## config.mk

```make
export PLATFORM = asap7
export DESIGN_NAME = lock_controller_p
export DESIGN_NICKNAME = d
export VERILOG_FILES = /design/src/rtl/lock_controller_p.sv
export SDC_FILE = /design/constraint.sdc
export NUM_CORES = 1
export LEC_CHECK = 0
export BUFFER_PORTS_ARGS = -buffer_cell BUFx2_ASAP7_75t_R
export CELL_PAD_IN_SITES_DETAIL_PLACEMENT = 1
export CELL_PAD_IN_SITES_GLOBAL_PLACEMENT = 1
export CORE_MARGIN = 2.5
export CORE_UTILIZATION = 40
export CORNER = TC
export DETAILED_ROUTE_END_ITERATION = 8
export PLACE_DENSITY_LB_ADDON = 0.1
export SETUP_SLACK_MARGIN = 30.0
export SYNTH_ARGS = -nofsm -noshare
export SYNTH_HDL_FRONTEND = slang
export SYNTH_SLANG_ARGS = --single-unit
```

## constraint.sdc

```tcl
# times in ps, capacitances in fF
create_clock -name clk -period 290 [get_ports clk]
set_input_delay 0 -clock clk [delete_from_list [all_inputs] [get_ports clk]]
set_output_delay 0 -clock clk [all_outputs]
set_load 1 [all_outputs]
```

## src/rtl/lock_controller_p.sv

```systemverilog
// Password lock controller: sequences the saver, deleter and comparator and tracks failed compares.
// Optional lockout after MAX_FAIL consecutive mismatches is enabled by defining LOCK_LOCKOUT_EN.
module lock_controller_p #(
    parameter int PW_LEN      = 4,
    parameter int CNT_W       = 3,
    parameter int MAX_FAIL    = 3,
    parameter int LOCKOUT_CYC = 1000
) (
    input  logic             clk,
    input  logic             reset,
    input  logic             enter,
    input  logic             delete,
    input  logic             lock,
    input  logic [CNT_W-1:0] counter,
    input  logic             saver_done,
    input  logic             deleter_done,
    input  logic             comparator_done,
    input  logic             match,
    input  logic             error_open,
    output logic             save_start,
    output logic             delete_start,
    output logic             compare_start,
    output logic             unlock,
    output logic             error,
    output logic             locked_out,
    output logic [3:0]       fail_count
);

    typedef enum logic [2:0] {
        S_EMPTY,
        S_SAVE,
        S_OPEN,
        S_DELETE,
        S_LOCKED,
`ifdef LOCK_LOCKOUT_EN
        S_LOCKOUT,
`endif
        S_COMPARE
    } state_t;

    state_t           r_state;
    logic [CNT_W-1:0] r_cnt_prev;
    logic             r_save_start, r_delete_start, r_compare_start;
    logic             r_unlock, r_error;
    logic [3:0]       r_fail_count;

    logic             w_full, w_edge;
    logic [3:0]       w_fail_next;

    assign w_full      = (counter == CNT_W'(PW_LEN));
    // Only a transition into a full buffer starts a compare; a held full buffer does not.
    assign w_edge      = w_full && (r_cnt_prev != CNT_W'(PW_LEN));
    assign w_fail_next = r_fail_count + 4'd1;

`ifdef LOCK_LOCKOUT_EN
    localparam int TW = (LOCKOUT_CYC > 1) ? $clog2(LOCKOUT_CYC) : 1;
    logic [TW-1:0] r_timer;
    logic          r_locked_out;
    assign locked_out = r_locked_out;
`else
    assign locked_out = 1'b0;
`endif

    always_ff @(posedge clk) begin
        if (reset) begin
            r_state         <= S_EMPTY;
            r_cnt_prev      <= '0;
            r_save_start    <= 1'b0;
            r_delete_start  <= 1'b0;
            r_compare_start <= 1'b0;
            r_unlock        <= 1'b0;
            r_error         <= 1'b0;
            r_fail_count    <= 4'd0;
`ifdef LOCK_LOCKOUT_EN
            r_timer         <= '0;
            r_locked_out    <= 1'b0;
`endif
        end else begin
            r_cnt_prev      <= counter;
            r_save_start    <= 1'b0;
            r_delete_start  <= 1'b0;
            r_compare_start <= 1'b0;
            r_error         <= 1'b0;
            case (r_state)
                S_EMPTY: begin
                    if (enter) begin
                        if (w_full) begin
                            r_state      <= S_SAVE;
                            r_save_start <= 1'b1;
                        end else begin
                            r_error <= 1'b1;
                        end
                    end
                end
                S_SAVE: begin
                    if (saver_done) begin
                        r_state  <= S_OPEN;
                        r_unlock <= 1'b1;
                    end
                end
                S_OPEN: begin
                    r_error <= error_open;
                    if (lock && !error_open) begin
                        r_state  <= S_LOCKED;
                        r_unlock <= 1'b0;
                    end else if (delete && w_full) begin
                        r_state        <= S_DELETE;
                        r_delete_start <= 1'b1;
                        r_unlock       <= 1'b0;
                    end else if (enter && w_full) begin
                        r_state      <= S_SAVE;
                        r_save_start <= 1'b1;
                        r_unlock     <= 1'b0;
                    end
                end
                S_DELETE: begin
                    if (deleter_done) r_state <= S_EMPTY;
                end
                S_LOCKED: begin
                    if (w_edge) begin
                        r_state         <= S_COMPARE;
                        r_compare_start <= 1'b1;
                    end
                end
                S_COMPARE: begin
                    if (comparator_done) begin
                        if (match) begin
                            r_state      <= S_OPEN;
                            r_unlock     <= 1'b1;
                            r_fail_count <= 4'd0;
                        end else begin
`ifdef LOCK_LOCKOUT_EN
                            r_fail_count <= w_fail_next;
                            if (w_fail_next == 4'(MAX_FAIL)) begin
                                r_state      <= S_LOCKOUT;
                                r_locked_out <= 1'b1;
                                r_timer      <= TW'(LOCKOUT_CYC - 1);
                            end else begin
                                r_state <= S_LOCKED;
                            end
`else
                            r_fail_count <= (r_fail_count == 4'd15) ? 4'd15 : w_fail_next;
                            r_state      <= S_LOCKED;
`endif
                        end
                    end
                end
`ifdef LOCK_LOCKOUT_EN
                S_LOCKOUT: begin
                    // Timer is loaded with LOCKOUT_CYC-1, so locked_out spans exactly LOCKOUT_CYC cycles.
                    if (r_timer == '0) begin
                        r_state      <= S_LOCKED;
                        r_locked_out <= 1'b0;
                        r_fail_count <= 4'd0;
                    end else begin
                        r_timer <= r_timer - 1'b1;
                    end
                end
`endif
                default: r_state <= S_EMPTY;
            endcase
        end
    end

    assign save_start    = r_save_start;
    assign delete_start  = r_delete_start;
    assign compare_start = r_compare_start;
    assign unlock        = r_unlock;
    assign error         = r_error;
    assign fail_count    = r_fail_count;

endmodule

```

## asap7_excerpts/config.mk

```make
# Excerpt of asap7/config.mk
# The design's config.mk overrides what is set with ?=.
export DONT_USE_CELLS          = *x1p*_ASAP7* *xp*_ASAP7*
export DONT_USE_CELLS          += SDF* ICG*
export PLACE_DENSITY ?= 0.60
export MIN_ROUTING_LAYER       ?= M2
export MIN_CLK_ROUTING_LAYER   ?= M4
export MAX_ROUTING_LAYER       ?= M7
```

## asap7_excerpts/tech.lef

```lef
# Excerpt of asap7/lef/asap7_tech_1x_201209.lef
LAYER M1
  TYPE ROUTING ;
  DIRECTION VERTICAL ;
  PITCH 0.036 ;
  WIDTH 0.018 ;
END M1
LAYER M2
  TYPE ROUTING ;
  DIRECTION HORIZONTAL ;
  WIDTH 0.018 ;
  PITCH 0.045 0.036 ;
END M2
LAYER M3
  TYPE ROUTING ;
  DIRECTION VERTICAL ;
  PITCH 0.036 ;
  WIDTH 0.018 ;
END M3
LAYER M4
  TYPE ROUTING ;
  DIRECTION HORIZONTAL ;
  PITCH 0.048 ;
  WIDTH 0.024 ;
END M4
LAYER M5
  TYPE ROUTING ;
  DIRECTION VERTICAL ;
  PITCH 0.048 ;
  WIDTH 0.024 ;
END M5
LAYER M6
  TYPE ROUTING ;
  DIRECTION HORIZONTAL ;
  PITCH 0.064 ;
  WIDTH 0.032 ;
END M6
LAYER M7
  TYPE ROUTING ;
  DIRECTION VERTICAL ;
  PITCH 0.064 ;
  WIDTH 0.032 ;
  TYPE ROUTING ;
  DIRECTION VERTICAL ;
END M7
# Excerpt of asap7/lef/asap7sc7p5t_28_R_1x_220121a.lef
SITE asap7sc7p5t
  CLASS CORE ;
  SIZE 0.054 BY 0.270 ;
END asap7sc7p5t
```

## asap7_excerpts/setRC.tcl

```tcl
# Excerpt of asap7/setRC.tcl
# kohm/um and fF/um, for estimates until the routed wires are extracted.
set_layer_rc -layer M2 -resistance 4.62311E-02 -capacitance 1.84542E-01
set_layer_rc -layer M3 -resistance 3.63251E-02 -capacitance 1.53955E-01
set_layer_rc -layer M4 -resistance 2.03083E-02 -capacitance 1.89434E-01
set_layer_rc -layer M5 -resistance 1.93005E-02 -capacitance 1.71593E-01
set_layer_rc -layer M6 -resistance 1.18619E-02 -capacitance 1.76146E-01
set_layer_rc -layer M7 -resistance 1.25311E-02 -capacitance 1.47030E-01
set_wire_rc -signal -resistance 3.23151E-02 -capacitance 1.73323E-01
set_wire_rc -clock -resistance 5.13971E-02 -capacitance 1.44549E-01
```

## asap7_excerpts/cells.lib

```liberty
/* Parts of the Liberty data used for synthesis and timing (excerpt, values as in the source). It
   holds, for a selection of cell families, the type with the most total area after synthesis (run
   1). Some cells of the worst setup path after synthesis (run 1) are included. Delay tables are
   given for some arcs of that path. Of an arc's conditions, only those that set its delay on the
   path are kept. Further tables are examples, with their first few index points only. All files
   have the units and conditions of the first. Other cells, attributes and tables are omitted. */
/* asap7/lib/NLDM/asap7sc7p5t_INVBUF_RVT_TT_nldm_220122.lib.gz */
library (asap7sc7p5t_INVBUF_RVT_TT_nldm_211120) {
  delay_model : table_lookup;
  capacitive_load_unit (1,ff);
  leakage_power_unit : "1pW";
  time_unit : "1ps";
  voltage_unit : "1V";
  input_threshold_pct_fall : 50;
  input_threshold_pct_rise : 50;
  nom_temperature : 25;
  nom_voltage : 0.7;
  output_threshold_pct_fall : 50;
  output_threshold_pct_rise : 50;
  slew_lower_threshold_pct_fall : 10;
  slew_lower_threshold_pct_rise : 10;
  slew_upper_threshold_pct_fall : 90;
  slew_upper_threshold_pct_rise : 90;
  operating_conditions (PVT_0P7V_25C) {
    process : 1;
    temperature : 25;
    voltage : 0.7;
  }
  lu_table_template (delay_template_7x7_x1) {
    variable_1 : input_net_transition;
    variable_2 : total_output_net_capacitance;
  }
  power_lut_template (power_template_7x7_x1) {
    variable_1 : input_transition_time;
    variable_2 : total_output_net_capacitance;
  }
  cell (INVx1_ASAP7_75t_R) {
    area : 0.04374;
    leakage_power () {
      value : 51.1588;
    }
    pin (Y) {
      direction : output;
      function : "!A";
      internal_power () {
        related_pin : "A";
        rise_power (power_template_7x7_x1) {
          index_1 ("5, 10, 20");
          index_2 ("0.72, 1.44");
          values ( \
            "0.121576, 0.124757", \
            "0.116237, 0.119238", \
            "0.114365, 0.116262" \
          );
        }
      }
    }
    pin (A) {
      direction : input;
      capacitance : 0.619928;
    }
  }
  cell (INVx2_ASAP7_75t_R) {
    area : 0.05832;
    pin (Y) {
      direction : output;
      function : "!A";
      timing () {
        related_pin : "A";
        timing_sense : negative_unate;
        timing_type : combinational;
        cell_fall (delay_template_7x7_x1) {
          index_1 ("5, 10, 20, 40, 80, 160, 320");
          index_2 ("1.44, 2.88, 5.76, 11.52, 23.04, 46.08, 92.16");
          values ( \
            "5.72438, 8.12161, 12.8499, 22.1735, 40.862, 78.2716, 153.012", \
            "7.30973, 9.83937, 14.5092, 23.8839, 42.5137, 79.938, 154.639", \
            "9.59509, 12.9774, 18.1067, 27.4291, 46.1422, 83.5147, 158.124", \
            "12.5998, 17.2747, 24.2315, 34.7631, 53.3924, 90.5851, 165.239", \
            "16.4394, 22.9061, 32.6405, 46.77, 67.9027, 104.956, 179.416", \
            "21.1929, 30.1373, 43.4081, 62.7872, 91.71, 134.283, 208.809", \
            "26.7563, 38.9331, 57.5861, 84.5454, 124.127, 182.486, 267.653" \
          );
        }
      }
    }
    pin (A) {
      direction : input;
      capacitance : 1.19281;
    }
  }
}
/* asap7/lib/NLDM/asap7sc7p5t_OA_RVT_TT_nldm_211120.lib.gz */
library (asap7sc7p5t_OA_RVT_TT_nldm_211120) {
  lu_table_template (delay_template_7x7_x1) {
    variable_1 : input_net_transition;
    variable_2 : total_output_net_capacitance;
  }
  cell (OA211x2_ASAP7_75t_R) {
    area : 0.11664;
    leakage_power () {
      value : 158.446;
    }
    pin (Y) {
      direction : output;
      function : "(A1 * B * C) + (A2 * B * C)";
      timing () {
        related_pin : "C";
        timing_sense : positive_unate;
        timing_type : combinational;
        when : "(A1 * A2 * B)";
        cell_fall (delay_template_7x7_x1) {
          index_1 ("5, 10, 20, 40, 80, 160, 320");
          index_2 ("1.44, 2.88, 5.76, 11.52, 23.04, 46.08, 92.16");
          values ( \
            "37.0058, 41.0607, 47.5157, 58.1901, 77.7215, 115.512, 190.652", \
            "38.6479, 42.7264, 49.1665, 59.8445, 79.4002, 117.215, 192.336", \
            "42.104, 46.1781, 52.5883, 63.3702, 82.926, 120.724, 195.861", \
            "49.774, 53.8421, 60.2916, 71.0875, 90.6308, 128.458, 203.58", \
            "64.0913, 68.2256, 74.6866, 85.4773, 104.973, 142.811, 217.838", \
            "86.499, 91.0953, 98.195, 109.334, 129.061, 166.855, 241.953", \
            "118.42, 123.889, 131.769, 143.737, 163.894, 201.632, 276.585" \
          );
        }
      }
    }
    pin (A1) {
      direction : input;
      capacitance : 0.488092;
    }
    pin (A2) {
      direction : input;
      capacitance : 0.516908;
    }
    pin (B) {
      direction : input;
      capacitance : 0.393812;
    }
    pin (C) {
      direction : input;
      capacitance : 0.404454;
    }
  }
}
/* asap7/lib/NLDM/asap7sc7p5t_SEQ_RVT_TT_nldm_220123.lib */
library (asap7sc7p5t_SEQ_RVT_TT_nldm_220123) {
  lu_table_template (delay_template_7x7) {
    variable_1 : input_net_transition;
    variable_2 : total_output_net_capacitance;
  }
  power_lut_template (passive_power_template_7x1) {
    variable_1 : input_transition_time;
  }
  cell (DFFHQNx1_ASAP7_75t_R) {
    area : 0.2916;
    leakage_power () {
      value : 229.737;
    }
    pin (QN) {
      direction : output;
      function : "IQN";
      timing () {
        related_pin : "CLK";
        timing_sense : non_unate;
        timing_type : rising_edge;
        cell_rise (delay_template_7x7) {
          index_1 ("5, 10, 20, 40, 80, 160, 320");
          index_2 ("0.72, 1.44, 2.88, 5.76, 11.52, 23.04, 46.08");
          values ( \
            "46.8856, 51.7585, 59.6949, 73.0025, 96.6372, 142.289, 233.065", \
            "48.6113, 53.4897, 61.4278, 74.7336, 98.3684, 144.016, 234.801", \
            "51.8696, 56.7494, 64.6866, 77.9935, 101.628, 147.28, 238.056", \
            "57.2704, 62.1524, 70.0953, 83.3979, 107.046, 152.682, 243.462", \
            "64.7174, 69.5804, 77.5282, 90.8352, 114.478, 160.117, 250.894", \
            "74.8327, 79.7006, 87.6505, 100.964, 124.6, 170.263, 261.046", \
            "88.0252, 92.9301, 100.866, 114.184, 137.832, 183.475, 274.383" \
          );
        }
      }
    }
    pin (CLK) {
      direction : input;
      capacitance : 0.474736;
      internal_power () {
        when : "(!D * !QN)";
        fall_power (passive_power_template_7x1) {
          index_1 ("5, 10, 20");
          values ( \
            "0.573837, 0.570405, 0.564506" \
          );
        }
      }
    }
    pin (D) {
      direction : input;
      capacitance : 0.558822;
    }
    ff (IQN,IQNN) {
      clocked_on : "CLK";
      next_state : "!D";
    }
  }
}
/* asap7/lib/NLDM/asap7sc7p5t_SIMPLE_RVT_TT_nldm_211120.lib.gz */
library (asap7sc7p5t_SIMPLE_RVT_TT_nldm_211120) {
  cell (OR4x1_ASAP7_75t_R) {
    area : 0.10206;
    leakage_power () {
      value : 88.8269;
    }
    pin (Y) {
      direction : output;
      function : "(A) + (B) + (C) + (D)";
    }
    pin (A) {
      direction : input;
      capacitance : 0.596175;
    }
    pin (B) {
      direction : input;
      capacitance : 0.551855;
    }
    pin (C) {
      direction : input;
      capacitance : 0.547777;
    }
    pin (D) {
      direction : input;
      capacitance : 0.567232;
    }
  }
}
```

Word-level counts from Yosys, hierarchy flattened:

Index checks and enable logic that the tools add are counted.

* output and inout port bits: 10
* bits in writable memories: 0
* memories: 0
* bits in registers: 15
* bits in read-only memories: 0
* bits in latches: 0
* input port bits: 13
* word-level logic and storage cells: 70

* bitwise gates (word level): 2
* muxes and demuxes: 31
* divide/modulo/power cells: 0
* $add $sub $neg: 1
* multipliers: 0
* reductions and logical operators: 12
* $lt $le $gt $ge: 0
* equal/unequal tests: 16
* shifts and indexed selects: 0

Operators with widths (count)
* $mux W3: 10
* $pmux W3 S6: 1
* $mux W1: 15
* $ne A2 B2 Y1 const B: 7
* $eq A3 B3 Y1 const B: 3
* $mux W4: 2
* $reduce_and A7 Y1: 1
* $eq A3 B2 Y1 const B: 2
* $reduce_and A5 Y1: 1
* $add A4 B1 Y4 const B: 1
* $eq A4 B4 Y1 const B: 1
* $logic_and A1 B1 Y1: 4
* $ne A4 B4 Y1 const B: 1
* $pmux W1 S2: 2
* $eq A3 B1 Y1 const B: 1
* $logic_not A3 Y1: 1
* $ne A3 B3 Y1 const B: 1
* $pmux W1 S3: 1
* $reduce_bool A3 Y1: 1
* $reduce_or A3 Y1: 1
* $not A1 Y1: 2
* $reduce_and A2 Y1: 1
* $reduce_or A2 Y1: 1
* $logic_not A1 Y1: 1

Depth between registers and ports, before layout:

Gate-level depths: netlist (run 1).

* depth in word-level cells: 6
* gate-level depth with buffers: 6
* mapped depth without buffers: 5

Worst setup path after synthesis (run 1):

OpenSTA, ideal clock, no wires.

* path kind: reg2reg
* from: register r_state[1]
* to: register r_state[0]
* buffers on the path: 0
* setup slack: 39.1 ps
* stages on the path, launching flop included: 6
* data required time: 283.2 ps
* period minus slack after synthesis: 250.9 ps
* data arrival time: 244.2 ps
* library setup time: 6.8 ps
* path through: DFFHQNx1 INVx2 OA211x2 AO22x2 OR4x1 OA211x2

* longest elaborated chain between the ends: 3
* elaborated cells on any way between the ends: 15
* classes of those cells: eq/ne (12); mux (1); reduce/logical (2)

Ends and longest elaborated chain
* start, declared: RTL line 41 `state_t r_state;`
* start signal, assigned: RTL line 66 `r_state <= S_EMPTY;`
* start signal, assigned: RTL line 88 `r_state <= S_SAVE;`
* start signal, assigned: RTL line 97 `r_state <= S_OPEN;`
* $eq A3 B2 Y1 (tied with other cells): RTL line 84 `case (r_state)`
* $ne A4 B4 Y1 (no source line) or $ne A2 B2 Y1 (tied branches)
* $reduce_and A7 Y1 (no source line)

Several ways; a longest one is shown, not always the timed one.
A chain may end at the register's enable or synchronous reset.

Worst setup path in the final report (run 1):

* from: register r_state[2]
* to: register r_state[0]

Same word-level chain as after synthesis.

Use of the excerpt's cells after synthesis (run 1):

Instances and area
* DFFHQNx1: count 15, area of all instances 4.374 µm²
* INVx1: count 25, area of all instances 1.094 µm²
* OA211x2: count 7, area of all instances 0.816 µm²
* OR4x1: count 6, area of all instances 0.612 µm²
* INVx2: count 1, area of all instances 0.058 µm²
* other types (20): count 51, area of all instances 5.074 µm²
* total: count 105, area of all instances 12.028 µm²

Cell delays on the worst setup path before layout (run 1):

OpenSTA, ideal clock, no wires.

* path kind: reg2reg
* clock arrival at the launching flip-flop: 0.0 ps

Arcs
* DFFHQNx1: arc CLK to QN, edge in and out rise to rise, slew at the input 0.0 ps, output load 4.71 fF, cell delay 66.4 ps
* INVx2: arc A to Y, edge in and out rise to fall, slew at the input 52.2 ps, output load 4.20 fF, cell delay 22.6 ps
* OA211x2: arc C to Y, edge in and out fall to fall, slew at the input 25.4 ps, output load 3.24 fF, cell delay 49.1 ps
* AO22x2: arc A1 to Y, edge in and out fall to fall, slew at the input 21.7 ps, output load 2.93 fF, cell delay 34.7 ps
* OR4x1: arc C to Y, edge in and out fall to fall, slew at the input 16.6 ps, output load 0.39 fF, cell delay 36.5 ps
* OA211x2: arc B to Y, edge in and out fall to fall, slew at the input 11.7 ps, output load 0.56 fF, cell delay 34.9 ps

* data arrival time: 244.2 ps
* data required time: 283.2 ps
* setup slack: 39.1 ps

==> impl_metrics.json, run 1 <==
{
  "fin_worst_hold_slack_ps": 0.3686,
  "yosysUniqueCellTypes": 25,
  "timing.final.hold_violations": 0,
  "post_synth_inst_count": 105,
  "floorplan.die.height_um": 10.48,
  "detail_route.wirelength_um": 302,
  "detailedPlace.worstSlack_ps": 36.59,
  "fillcell_total": 239,
  "nets": 160,
  "drt_first_iter_violations": 23,
  "postSynthRegisterBits": 15,
  "endpoint_of_the_worst_slack_reg_to_reg_timing_path": "r_state[0]$_SDFFE_PP0P_",
  "clk_pin_slew_ps": 29,
  "arr_time_crit_path_ps": 299,
  "fin_skew_ps": 3.400,
  "vias": 1057,
  "timing.critical_path.fanout_max": 5,
  "post_route_cells_drive_above_1_share_pct": 45.21,
  "number_of_setup_violations_in_the_final_report": 0,
  "final_report_max_slew_violation_count": 0,
  "holdCritStartpoint": "reset",
  "ys.warnings.count": 1,
  "total_of_buffers_placed_on_input_and_output_ports": 21,
  "rsz0062_at_grt": "yes",
  "hold-path-endpoint": "fail_count[2]$_SDFFE_PP0P_",
  "grt_first_pass_wirelength_um": 477,
  "worstRegToRegCells": 5,
  "hold_depth": 4,
  "startpoint_type": "register",
  "start_util_pct": 43.42,
  "synth_area_leader_cell": "DFFHQNx1_ASAP7_75t_R",
  "floorplan.io_pins": 23,
  "timing_worst_slew_pin_value_ps": 60.99,
  "clk_root_buffer_cell": "BUFx2_ASAP7_75t_R",
  "die-width_um": 10.48,
  "average_instance_area_after_synthesis_um2": 0.1146,
  "post-dp-hpwl_um": 242,
  "lkg_pwr_nw": 14.22,
  "total_power_mw": 0.2322,
  "period_minus_slack_ps": 257.3,
  "min_period_over_period_pct": 88.72,
  "core-area_um2": 27.70,
  "post_synth_instance_area_um2": 12.03,
  "clock_tree.buffer_depth": 2,
  "r2r_setup_slack_ps": 33,
  "remaining_global_route_overflow": 0,
  "pwr_density_cell_nw_per_um2": 14280,
  "grt_pass1_vias": 1035,
  "fmax_ghz": 3.887,
  "slew_headroom_pct": 80.94,
  "mostFrequentLayoutCells": "BUFx2_ASAP7_75t_R (38), INVx1_ASAP7_75t_R (24), DFFHQNx1_ASAP7_75t_R (15), OA211x2_ASAP7_75t_R (7)",
  "drt-vias-per-instance": 5.745,
  "drt.antenna.violating_nets": 0,
  "crit_required_ps": 331,
  "finalWeightedCongestion": 0.4769,
  "layout_commonest_cell": "BUFx2_ASAP7_75t_R",
  "irDropWorstVdd_mv": 7.889,
  "worstSetupEndpointType": "register",
  "track_usage_pct": 3.343,
  "maxCapViolations": 0,
  "first_pass_iters": 2,
  "tritoncts_num_sinks": 15,
  "yosysSeqAreaShare_pct": 36.36,
  "cts.htree.levels": 1,
  "drc": 0,
  "cts_tree": "built",
  "worstReg2RegStart": "r_state[2]$_SDFFE_PP0P_",
  "site_row_count": 19,
  "area_growth_syn_to_layout_pct": 35.16,
  "setup_ws_post_layout_ps": 32.70,
  "synthesis.nets": 118,
  "worstSkewPairLatency_ps": 44,
  "timing.setup.critical_path_class": "reg2reg",
  "maximum_number_of_pins_on_one_net_before_global_route_repair": 10,
  "die-area_um2": 109.9,
  "synth_area_leaders": "DFFHQNx1_ASAP7_75t_R (36%), INVx1_ASAP7_75t_R (9.1%), OA211x2_ASAP7_75t_R (6.8%), OR4x1_ASAP7_75t_R (5.1%), AND3x1_ASAP7_75t_R (4.4%)",
  "antenna_cells_inserted": 0,
  "outcome": "completed",
  "proportion_of_netlist_area_held_by_the_largest_area_contributor_pct": 36.36,
  "hp-class": "in2reg",
  "post_drt_wl_per_cell_um": 1.641,
  "number_of_buffers_inserted_during_clock_tree_synthesis": 3,
  "fin_tns_setup_ps": 0,
  "fin_util_pct": 58.68
}
==> registers in the layout, indices dropped and copies added (netlist names) <==
| signal | cells |
|---|---|
| error | 1 |
| save_start | 1 |
| delete_start | 1 |
| compare_start | 1 |
| unlock | 1 |
| r_state | 3 |
| r_cnt_prev | 3 |
| fail_count | 4 |
==> cell type report <==
class | instances | area [um^2] | area share [%]
Tie cell | 1 | 0.04374 | 0.2691
Timing Repair Buffer | 39 | 2.901 | 17.85
Sequential cell | 15 | 4.374 | 26.91
Tap cell | 38 | 1.108 | 6.816
Multi-Input combinational cell | 61 | 6.240 | 38.39
Clock buffer | 4 | 0.4228 | 2.601
Inverter | 26 | 1.166 | 7.175
==> cells in the mapped netlist <==
cell,number
AND4x1_ASAP7_75t_R,2
BUFx6f_ASAP7_75t_R,1
AOI22x1_ASAP7_75t_R,1
OR5x1_ASAP7_75t_R,2
NOR3x1_ASAP7_75t_R,1
TIELOx1_ASAP7_75t_R,1
AO21x1_ASAP7_75t_R,5
AND2x2_ASAP7_75t_R,5
NOR2x1_ASAP7_75t_R,3
OR3x1_ASAP7_75t_R,5
BUFx2_ASAP7_75t_R,1
OA211x2_ASAP7_75t_R,7
AO22x2_ASAP7_75t_R,1
OR2x2_ASAP7_75t_R,1
OA21x2_ASAP7_75t_R,5
INVx1_ASAP7_75t_R,25
AO33x2_ASAP7_75t_R,1
NAND2x1_ASAP7_75t_R,6
OR4x1_ASAP7_75t_R,6
AND2x4_ASAP7_75t_R,1
INVx2_ASAP7_75t_R,1
AND3x1_ASAP7_75t_R,6
AO221x1_ASAP7_75t_R,2
AOI21x1_ASAP7_75t_R,1
DFFHQNx1_ASAP7_75t_R,15
==> kinds of logic after synthesis <==
logic type             count (synthesis)  synth area share (%)
AOI/OAI and AO/OA                     23                 21.70
buffers and inverters                 28                 11.39
DFF                                   15                 36.36
other                                  1                0.3636
and+or+nand+nor                       38                 30.18
==> layer usage <==
layer	wire (um)	global-route usage, %
M2	116	6.571
M3	137	6.289
M4	35	2.253
M5	13	1.285
M6	0	0
M7	0	0
==> critical path, stage by stage (launching register included) <==
cell	delay, ps
DFFHQNx1_ASAP7_75t_R	70
AND2x4_ASAP7_75t_R	29
OA211x2_ASAP7_75t_R	43
AO22x2_ASAP7_75t_R	37
OR4x1_ASAP7_75t_R	39
OA211x2_ASAP7_75t_R	36
==> metrics by stage <==
| step | cell area (um^2) | instances |
|---|---|---|
| finish | 16.26 | 184 |
| global placement | 14.62 | 164 |
| CTS | 16.07 | 182 |
| global route | 16.26 | 184 |
| detailed placement | 14.62 | 164 |
| floorplan | 12.03 | 105 |
==> power by group <==
group          leakage (nW)  switching, mW  internal, mW  total, mW
Combinational          10.4         0.0500        0.0565      0.107
Sequential             3.34        0.00544        0.0746     0.0800
Clock                 0.512         0.0205        0.0251     0.0456
==> worst max path at each step <==
| stage | start | end | slack (ps) | cells after the start |
|---|---|---|---|---|
| global route | r_state[2]$_SDFFE_PP0P_ | r_state[0]$_SDFFE_PP0P_ | 28 | 5 |
| detailed placement | r_state[0]$_SDFFE_PP0P_ | r_state[0]$_SDFFE_PP0P_ | 37 | 5 |
| finish | r_state[2]$_SDFFE_PP0P_ | r_state[0]$_SDFFE_PP0P_ | 33 | 5 |
| floorplan | r_state[1]$_SDFFE_PP0P_ | r_state[0]$_SDFFE_PP0P_ | 39 | 5 |
| CTS | r_state[2]$_SDFFE_PP0P_ | r_state[0]$_SDFFE_PP0P_ | 33 | 5 |
| global placement | r_state[0]$_SDFFE_PP0P_ | r_state[0]$_SDFFE_PP0P_ | 39 | 5 |
==> repair_timing <==
action / 4_1_cts / 5_1_grt
hold buffers: 14 / 0
endpoints found under the hold margin: 11 / 0
endpoints found under the setup margin: 0 / 3
resized for setup: 0 / 1
setup buffers: 0 / 2
Power figures use the tool's default switching activity.
==> run 2, diff against run 1 <==
--- a/config.mk
+++ b/config.mk
@@ -5,13 +5,13 @@
 export SDC_FILE = /design/constraint.sdc
 export NUM_CORES = 1
 export LEC_CHECK = 0
-export BUFFER_PORTS_ARGS = -buffer_cell BUFx2_ASAP7_75t_R
 export CELL_PAD_IN_SITES_DETAIL_PLACEMENT = 1
 export CELL_PAD_IN_SITES_GLOBAL_PLACEMENT = 1
 export CORE_MARGIN = 2.5
-export CORE_UTILIZATION = 40
+export CORE_UTILIZATION = 46
 export CORNER = TC
 export DETAILED_ROUTE_END_ITERATION = 8
+export DONT_BUFFER_PORTS = 1
 export PLACE_DENSITY_LB_ADDON = 0.1
 export SETUP_SLACK_MARGIN = 30.0
 export SYNTH_ARGS = -nofsm -noshare
==> run 2 against run 1 <==
Compared with the run above:
- cell count down 4.9%
- sequential cell count unchanged
- core utilization up 5.2 points
- clock skew down 0.42 ps
- die area down 6.9%
- design area down 4.1%
- sequential power up 1%
- first-iteration DRC count down 26%
- highest routed layer unchanged
==> impl_metrics.json, run 2 (synthesis gave the netlist of run 1 again) <==
{
  "outcome": "completed",
  "mostFrequentLayoutCells": "BUFx2_ASAP7_75t_R (30), INVx1_ASAP7_75t_R (24), DFFHQNx1_ASAP7_75t_R (15), OA211x2_ASAP7_75t_R (7)",
  "clk_pin_slew_ps": 27,
  "timing_worst_slew_pin_value_ps": 59.55,
  "floorplan.die.height_um": 10.11,
  "startpoint_type": "register",
  "maximum_number_of_pins_on_one_net_before_global_route_repair": 10,
  "dr_wl_m3_um": 149,
  "finalWeightedCongestion": 0.4840,
  "slew_headroom_pct": 81.39,
  "worstRegToRegCells": 5,
  "nets": 153,
  "period_minus_slack_ps": 256.9,
  "drt-vias-per-instance": 6.154,
  "cpPeakStageDelay_ps": 70,
  "arr_time_crit_path_ps": 301,
  "timing.critical_path.fanout_max": 5,
  "clock_tree.buffer_depth": 2,
  "track_usage_pct": 4.052,
  "core-area_um2": 24.41,
  "number_of_setup_violations_in_the_final_report": 0,
  "rsz0062_at_grt": "no",
  "fin_worst_hold_slack_ps": 2.449,
  "drt_first_iter_violations": 17,
  "number_of_buffers_inserted_during_clock_tree_synthesis": 3,
  "fin_util_pct": 63.86,
  "min_period_over_period_pct": 88.57,
  "total_power_mw": 0.2237,
  "pwr_density_cell_nw_per_um2": 14350,
  "die-width_um": 10.11,
  "first_pass_iters": 2,
  "worstSkewPairLatency_ps": 44,
  "die-area_um2": 102.3,
  "fin_tns_setup_ps": 0,
  "path_cells": "AND2x4 -> OA211x2 -> AO22x2 -> OR4x1 -> OA211x2",
  "start_util_pct": 49.28,
  "worstSetupEndpointType": "register",
  "fmax_ghz": 3.893,
  "cpMostUsedCell": "OA211x2_ASAP7_75t_R",
  "clk_root_buffer_cell": "BUFx2_ASAP7_75t_R",
  "cpMaxStageDelayCell": "DFFHQNx1_ASAP7_75t_R",
  "cts.htree.levels": 1,
  "antenna_cells_inserted": 0,
  "m2_length_um": 126,
  "grt_first_pass_wirelength_um": 511,
  "drt.antenna.violating_nets": 0,
  "crit_required_ps": 334,
  "floorplan.io_pins": 23,
  "layout_commonest_cell": "BUFx2_ASAP7_75t_R",
  "fin_skew_ps": 2.984,
  "irDropWorstVdd_mv": 5.027,
  "post_route_cells_drive_above_1_share_pct": 42.45,
  "area_growth_syn_to_layout_pct": 29.58,
  "lkg_pwr_nw": 13.53,
  "drc": 0,
  "maxCapViolations": 0,
  "hold_depth": 4,
  "final_report_max_slew_violation_count": 0,
  "post_drt_wl_per_cell_um": 1.954,
  "grt_pass1_vias": 1047,
  "route.m4.wl_um": 42,
  "post-dp-hpwl_um": 232.6,
  "total_of_buffers_placed_on_input_and_output_ports": 0,
  "setup_ws_post_layout_ps": 33.14,
  "timing.setup.critical_path_class": "reg2reg",
  "vias": 1077,
  "tritoncts_num_sinks": 15,
  "detailedPlace.worstSlack_ps": 31.78,
  "detail_route.wirelength_um": 342,
  "hp-class": "in2reg",
  "remaining_global_route_overflow": 0,
  "timing.final.hold_violations": 0,
  "site_row_count": 18,
  "cts_tree": "built",
  "largest_register_ff_count": 4
}
## run 2: critical path: cells and delay by family, from the launching register on
kind	cells	cell delay, ps
flops	1	70
simple gates	2	68
compound gates	3	117
## run 2: power by group
group          switching (mW)  internal (mW)
registers             0.00628         0.0746
logic                  0.0503         0.0584
clock network          0.0201         0.0140
total                  0.0767          0.147
## run 2: path summary, 6_finish.rpt
path / from / slack [ps] / end
setup / recovery: r_state[0]$_SDFFE_PP0P_ / 33 / r_state[0]$_SDFFE_PP0P_
hold / removal: enter / 2 / error$_SDFF_PP0_
setup reg to reg: r_state[0]$_SDFFE_PP0P_ / 33 / r_state[0]$_SDFFE_PP0P_
hold reg to reg: fail_count[2]$_SDFFE_PP0P_ / 76 / fail_count[2]$_SDFFE_PP0P_
## run 2: cell type report
cell class                 count  area [um^2]
clock buffer                   4       0.2916
fill                         216        8.821
inverter                      26        1.166
multi-input combinational     61        6.240
sequential                    15        4.374
tap                           36        1.050
tie                            1      0.04374
timing repair buffer          32        2.420
## run 2: metal layers
layer / share of wire (%) / track usage [%] / vias up
M4: 12 / 2.486 / 14
M3: 44 / 7.182 / 72
M5: 6.7 / 2.109 / 0
M2: 37 / 8.192 / 566
M6: 0 / 0 / 0
M7: 0 / 0 / -
M1: - / - / 425
## run 2: timing repair
action | 4_1_cts | 5_1_grt
setup buffers | 3 | 1
hold buffers | 26 | 0
endpoints found under the setup margin | 2 | 2
gates resized for setup | 0 | 1
endpoints found under the hold margin | 12 | 0
pin swaps | 0 | 1
## run 2: through the flow
stage	cell area [um^2]	std cells
2_1_floorplan	12.03	105
3_3_place_gp	13.03	141
3_5_place_dp	13.03	141
4_1_cts	15.48	174
5_1_grt	15.59	175
6_report	15.59	175
